$ cat config.mk
export PLATFORM = ihp-sg13g2
export DESIGN_NAME = rs232_recv_fifo_flat
export DESIGN_NICKNAME = d
export VERILOG_FILES = /design/src/rtl/rs232_pkg.sv /design/src/rtl/rs232_recv_fifo_if.sv /design/src/rtl/rs232_recv_fifo_byte_fifo.sv /design/src/rtl/rs232_recv_fifo.sv /design/src/flat_wrapper.sv
export SDC_FILE = /design/constraint.sdc
export NUM_CORES = 1
export LEC_CHECK = 0
export BUFFER_PORTS_ARGS = -buffer_cell sg13g2_buf_2
export CORE_MARGIN = 25
export CORE_UTILIZATION = 45
export CTS_CLUSTER_SIZE = 5
export DETAILED_ROUTE_END_ITERATION = 6
export PLACE_DENSITY = 0.68
export SYNTH_ARGS = -nofsm -noshare
export SYNTH_HDL_FRONTEND = slang
export SYNTH_SLANG_ARGS = --single-unit
$ cat constraint.sdc
create_clock -name clock -period 1.7 [get_ports clock]
set_input_delay 0.425 -clock clock [delete_from_list [all_inputs] [get_ports clock]]
set_output_delay 0.425 -clock clock [all_outputs]
set_load 0.02 [all_outputs]
$ cat src/rtl/rs232_pkg.sv
// Shared RS-232 constants and helpers for the receive and transmit sides.
// Bit timing is derived from the clock and baud rate; the FSM encoding is common.
package rs232_pkg;

   typedef enum logic [1:0] {
      IDLE  = 2'd0,
      START = 2'd1,
      DATA  = 2'd2,
      STOP  = 2'd3
   } rs232_state_t;

   // Clock cycles per bit, rounded to the nearest integer.
   function automatic int unsigned unit_cycles(input int unsigned clock_freq,
                                               input int unsigned baud_rate);
      return (clock_freq + baud_rate / 2) / baud_rate;
   endfunction

   function automatic int unsigned half_cycles(input int unsigned unit);
      return unit / 2;
   endfunction

   localparam int unsigned UNIT = unit_cycles(133000000, 115200);
   localparam int unsigned HALF = half_cycles(UNIT);

   function automatic logic majority3(input logic a, input logic b, input logic c);
      return (a & b) | (a & c) | (b & c);
   endfunction

endpackage

$ cat src/rtl/rs232_recv_fifo_if.sv
// Byte stream from the receiver to its consumer: data/valid offered, ready accepts.
interface rs232_recv_fifo_if;
   logic [7:0] data;
   logic       valid;
   logic       ready;

   modport master (output data, output valid, input ready);
   modport slave  (input data, input valid, output ready);
endinterface

$ cat src/rtl/rs232_recv_fifo_byte_fifo.sv
// Small byte FIFO with occupancy count; pointers wrap modulo DEPTH.
module byte_fifo #(
   parameter int DEPTH = 4,
   localparam int CNT_W = $clog2(DEPTH + 1),
   localparam int PTR_W = $clog2(DEPTH)
) (
   input  logic             clock,
   input  logic             resetn,
   input  logic             push,
   input  logic [7:0]       push_data,
   output logic             full,
   input  logic             pop,
   output logic             empty,
   output logic [7:0]       head,
   output logic [CNT_W-1:0] count
);

   logic [7:0]       mem [DEPTH];
   logic [PTR_W-1:0] wr_ptr_reg;
   logic [PTR_W-1:0] rd_ptr_reg;
   logic [CNT_W-1:0] count_reg;
   logic             pop_ok;
   logic             push_ok;

   assign empty   = (count_reg == '0);
   assign full    = (count_reg == CNT_W'(DEPTH));
   assign pop_ok  = pop && !empty;
   assign push_ok = push && (!full || pop_ok);
   assign count   = count_reg;

   // Head is read combinationally so it is presentable the cycle count leaves zero.
   assign head = mem[rd_ptr_reg];

   always_ff @(posedge clock) begin
      if (push_ok) begin
         mem[wr_ptr_reg] <= push_data;
      end
   end

   always_ff @(posedge clock or negedge resetn) begin
      if (!resetn) begin
         wr_ptr_reg <= '0;
         rd_ptr_reg <= '0;
         count_reg  <= '0;
      end else begin
         if (push_ok) begin
            wr_ptr_reg <= (wr_ptr_reg == PTR_W'(DEPTH - 1)) ? '0 : wr_ptr_reg + 1'b1;
         end
         if (pop_ok) begin
            rd_ptr_reg <= (rd_ptr_reg == PTR_W'(DEPTH - 1)) ? '0 : rd_ptr_reg + 1'b1;
         end
         count_reg <= count_reg + CNT_W'(push_ok) - CNT_W'(pop_ok);
      end
   end

endmodule

$ cat src/rtl/rs232_recv_fifo.sv
// RS-232 8N1 receiver with majority-vote sampling feeding a byte FIFO.
// Hardware flow control via ctsn_pin keeps one slot spare for a byte in flight.
module rs232_recv_fifo
   import rs232_pkg::*;
#(
   parameter int unsigned CLOCK_FREQ = 133000000,
   parameter int unsigned BAUD_RATE  = 115200,
   parameter int          DEPTH      = 4
) (
   input  logic              clock,
   input  logic              resetn,
   input  logic              txd_pin,
   output logic              ctsn_pin,
   output logic              frame_error,
   output logic              overrun,
   rs232_recv_fifo_if.master rx_bus
);

   localparam int unsigned BIT_CYCLES = unit_cycles(CLOCK_FREQ, BAUD_RATE);
   localparam int unsigned MID_CYCLES = half_cycles(BIT_CYCLES);
   localparam int          TIMER_W    = $clog2(BIT_CYCLES + 1);
   localparam int          CNT_W      = $clog2(DEPTH + 1);

   logic [1:0]         sync_reg;
   logic [1:0]         hist_reg;
   logic               rx;
   logic               sample;
   rs232_state_t       state_reg, state_next;
   logic [TIMER_W-1:0] timer_reg, timer_next;
   logic [2:0]         bit_cnt_reg, bit_cnt_next;
   logic [7:0]         shift_reg, shift_next;
   logic               push;
   logic               bad_stop;
   logic               pop;
   logic               push_acc;
   logic               full;
   logic               empty;
   logic [CNT_W-1:0]   count;
   logic [CNT_W-1:0]   count_next;
   logic               ctsn_reg;
   logic               frame_error_reg;
   logic               overrun_reg;

   assign rx     = sync_reg[1];
   // Majority over the line as seen one cycle ago, two cycles ago and now.
   assign sample = majority3(hist_reg[1], hist_reg[0], rx);

   always_ff @(posedge clock or negedge resetn) begin
      if (!resetn) begin
         sync_reg    <= 2'b11;
         hist_reg    <= 2'b11;
         state_reg   <= IDLE;
         timer_reg   <= '0;
         bit_cnt_reg <= '0;
         shift_reg   <= '0;
      end else begin
         sync_reg    <= {sync_reg[0], txd_pin};
         hist_reg    <= {hist_reg[0], rx};
         state_reg   <= state_next;
         timer_reg   <= timer_next;
         bit_cnt_reg <= bit_cnt_next;
         shift_reg   <= shift_next;
      end
   end

   // Vote completes one cycle after the centre sample, so bit timers restart at 1
   // to keep later windows centred and the count within UNIT.
   always_comb begin
      state_next   = state_reg;
      timer_next   = timer_reg + 1'b1;
      bit_cnt_next = bit_cnt_reg;
      shift_next   = shift_reg;
      push         = 1'b0;
      bad_stop     = 1'b0;
      case (state_reg)
         IDLE: begin
            timer_next = '0;
            if (!rx) begin
               state_next = START;
            end
         end
         START: begin
            if (timer_reg == TIMER_W'(MID_CYCLES + 1)) begin
               if (sample) begin
                  state_next = IDLE;
               end else begin
                  state_next   = DATA;
                  timer_next   = TIMER_W'(1);
                  bit_cnt_next = '0;
               end
            end
         end
         DATA: begin
            if (timer_reg == TIMER_W'(BIT_CYCLES)) begin
               shift_next   = {sample, shift_reg[7:1]};
               timer_next   = TIMER_W'(1);
               bit_cnt_next = bit_cnt_reg + 1'b1;
               if (bit_cnt_reg == 3'd7) begin
                  state_next = STOP;
               end
            end
         end
         STOP: begin
            if (timer_reg == TIMER_W'(BIT_CYCLES)) begin
               state_next = IDLE;
               push       = sample;
               bad_stop   = !sample;
            end
         end
         default: state_next = IDLE;
      endcase
   end

   assign pop        = rx_bus.valid && rx_bus.ready;
   assign push_acc   = push && (!full || pop);
   assign count_next = count + CNT_W'(push_acc) - CNT_W'(pop);

   byte_fifo #(.DEPTH(DEPTH)) u_fifo (
      .clock     (clock),
      .resetn    (resetn),
      .push      (push),
      .push_data (shift_reg),
      .full      (full),
      .pop       (pop),
      .empty     (empty),
      .head      (rx_bus.data),
      .count     (count)
   );

   assign rx_bus.valid = !empty;

   always_ff @(posedge clock or negedge resetn) begin
      if (!resetn) begin
         ctsn_reg        <= 1'b1;
         frame_error_reg <= 1'b0;
         overrun_reg     <= 1'b0;
      end else begin
         ctsn_reg        <= (count_next >= CNT_W'(DEPTH - 1));
         frame_error_reg <= bad_stop;
         overrun_reg     <= push && full && !pop;
      end
   end

   assign ctsn_pin    = ctsn_reg;
   assign frame_error = frame_error_reg;
   assign overrun     = overrun_reg;

endmodule

$ cat src/flat_wrapper.sv
// flat-port wrapper written by rule: the top's interface ports become plain ports
module rs232_recv_fifo_flat import rs232_pkg::*;
#(
   parameter int unsigned CLOCK_FREQ = 133000000,
   parameter int unsigned BAUD_RATE  = 115200,
   parameter int          DEPTH      = 4
)
  (clock, resetn, txd_pin, ctsn_pin, frame_error, overrun, rx_bus_data, rx_bus_valid, rx_bus_ready);
  rs232_recv_fifo_if rx_bus_i ();
  input  logic clock;
  input  logic resetn;
  input  logic txd_pin;
  output logic ctsn_pin;
  output logic frame_error;
  output logic overrun;
  output wire logic [$bits(rx_bus_i.data)-1:0] rx_bus_data;
  output wire logic [$bits(rx_bus_i.valid)-1:0] rx_bus_valid;
  input wire logic [$bits(rx_bus_i.ready)-1:0] rx_bus_ready;
  assign rx_bus_data = rx_bus_i.data;
  assign rx_bus_valid = rx_bus_i.valid;
  assign rx_bus_i.ready = rx_bus_ready;
  rs232_recv_fifo #(.CLOCK_FREQ(CLOCK_FREQ), .BAUD_RATE(BAUD_RATE), .DEPTH(DEPTH)) u_core (.clock(clock), .resetn(resetn), .txd_pin(txd_pin), .ctsn_pin(ctsn_pin), .frame_error(frame_error), .overrun(overrun), .rx_bus(rx_bus_i));
endmodule
==> reports/metrics.yaml <==
path_class: "reg -> reg"
worstHoldPathType: "reg -> reg"
clockRootBuffer: "buf_4"
rows: 30
core_region_area_sq_um: 13000
drt_iter0_drc: 96
grtUsageTotal: 0.0473
stdcell_area_sq_um: 6860
arrival_ns: 1.80
cts_tree: "built"
dpl_worst_slack_ns: 0.0983
fin_nets: 355
drv_cap: 0
cts_sinks: 70
ys_seq_elements: 70
p_leak_uw: 0.421
final_common_cell: "dfrbpq_1"
crit_path_start: "u_core.timer_reg[1]$_DFF_PN0_"
n_fill_cell: 703
io_pins: 16
drtAntennaViolNets: 0
viasPerCell: 6.02
clock_latency_ns: 0.33
antenna_found_initial: 0
setup_viol: 0
finalHoldViolations: 0
required_ns: 1.91
initial_core_util: 0.461
drtPass1Iterations: 4
outcome: "finished with violations"
dp_hpwl_mm: 6.38
relSlewSlack: 0.790
wire_per_inst_um: 24.1
area_growth_pct: 14.6
path_clk_slew_ns: 0.03
drv_fanout: 1
die_area_sq_um: 27400
grt_pass1_wl_mm: 14.3
cts_setup_buffers: 0
grt_max_degree: 17
avgSynthCellArea_sq_um: 21.8
synth_top_flop_cell: "dfrbpq_1"
die_w_um: 165
timing.rr.start: "u_core.timer_reg[1]$_DFF_PN0_"
failed_checks: "fanout limit"
totalWireLength_mm: 8.67
gp_congestion: 0.444
worstSetupEndpointType: "register"
most-common-layout-cells: "70 x dfrbpq_1, 40 x mux2_1, 32 x tiehi"
synthDistinctLibCells: 33
fin_tns_setup_ns: 0
worst_pin_slew_ns: 0.526
postPlaceCellArea_sq_um: 6410
crit_fanout: 8
die_h_um: 165
grt-ovfl-total: 0
vdd_drop_max_v: 0.00613
finalCritPeriodShare: 0.936
skew_ns: 0.00420
setup_ws_ns: 0.109
ys_warn_count: 1
largest_reg_flops: 32
cts_made_buffers: 17
cts_htree_levels: 4
cellPowerDensity_nw_per_um2: 614
period_needed_ns: 1.59
rsz0062_at_grt: "no"
io_buffers: 15
vias: 2162
syn_area_sq_um: 5990
grt_pass1_vias: 2263
fmax_ghz: 0.628
ys_seq_area_frac: 0.572
tap_cells: 0
startpoint_type: "register"
slew_violations: 0
diodes: 0
clockBufferDepth: 2
drive_gt1_frac: 0.100
synthCells: 275
drc: 0
hp-start: "u_core.sync_reg[0]$_DFF_PN1_"
final timing paths:
path,end,slack [ns],depth (start not counted)
worst max-delay path,u_core.u_fifo.mem[3][4]$_DFFE_PP_,0.11,5
worst min-delay path,u_core.sync_reg[1]$_DFF_PN1_,0.19,0
worst max register to register,u_core.u_fifo.mem[3][4]$_DFFE_PP_,0.11,5
worst min register to register,u_core.sync_reg[1]$_DFF_PN1_,0.19,0
max in group asynchronous,u_core.hist_reg[1]$_DFF_PN1_,1.09,2
min in group asynchronous,u_core.bit_cnt_reg[2]$_DFFE_PN0P_,0.32,1
logic make-up (layout without fill, tap and decap cells):
family | after synthesis | after routing | synth area share
AOI/OAI and AO/OA | 33 | 33 | 0.0530
xor gates and xnor gates | 13 | 13 | 0.0315
buffers and inverters | 22 | 75 | 0.0285
and+or+nand+nor | 88 | 88 | 0.141
other | 1 | 32 | 0.00121
DFF | 70 | 70 | 0.572
muxes | 48 | 48 | 0.172
metrics by stage:
step,hold slack (ns),utilization,instances,power [uW]
floorplan,0.184,-,306,2950
global placement,0.186,0.492,332,3060
detailed placement,0.185,0.492,332,3060
CTS,0.186,0.527,359,4250
global route,0.177,0.528,359,4390
finish,0.193,0.528,359,4220
per-layer routing:
metal | vias up | wire length (um) | part of all wire | global-route usage
Metal2 | 956 | 4940 | 0.57 | 0.128
Metal4 | 0 | 191 | 0.022 | 0
Metal1 | 1176 | - | - | -
Metal3 | 30 | 3540 | 0.41 | 0.0687
Metal5 | - | 0 | 0 | 0
critical path, cell delays in order, from the launching register on:
cell	delay, ns
dfrbpq_1	0.23
and4_1	0.19
and4_1	0.19
and3_1	0.17
nand3_1	0.46
mux2_1	0.23
power by group:
group	total [uW]	internal [uW]	switching, uW
clock	1170	726	447
combinational	574	338	236
sequential	2470	2390	86.1
cells in the mapped netlist (3+ instances only):
library cell	count	area, sq um
and4_1	7	102
nor2_1	17	123
buf_1	9	65.3
a22oi_1	3	32.5
a21oi_1	8	72.6
mux4_1	8	305
dfrbpq_1	70	3430
nand2_1	16	116
nand3_1	10	90.7
o21ai_1	19	172
nand2b_1	5	45.4
inv_1	9	49.0
nor3_1	4	36.3
nor4_1	5	54.4
nand3b_1	3	38.1
xor2_1	5	72.6
and3_1	4	50.8
nor2b_1	3	27.2
xnor2_1	8	116
and2_1	5	45.4
mux2_1	40	726
cell type report:
cell class,instances,area (sq um),area share
inverters,9,49.0,0.00714
repair buffers,39,312,0.0455
clock inverters,10,54.4,0.00793
tie cells,32,232,0.0338
multi-input cells,182,2400,0.349
flip-flops and latches,70,3430,0.500
clock buffers,17,392,0.0571
what timing repair did:
action / 4_1_cts / 5_1_grt
resized for setup: 0 / 1
hold buffers: 0 / 0
endpoints found under the setup margin: 0 / 1
No activity file was read; power rests on OpenSTA's default activity.
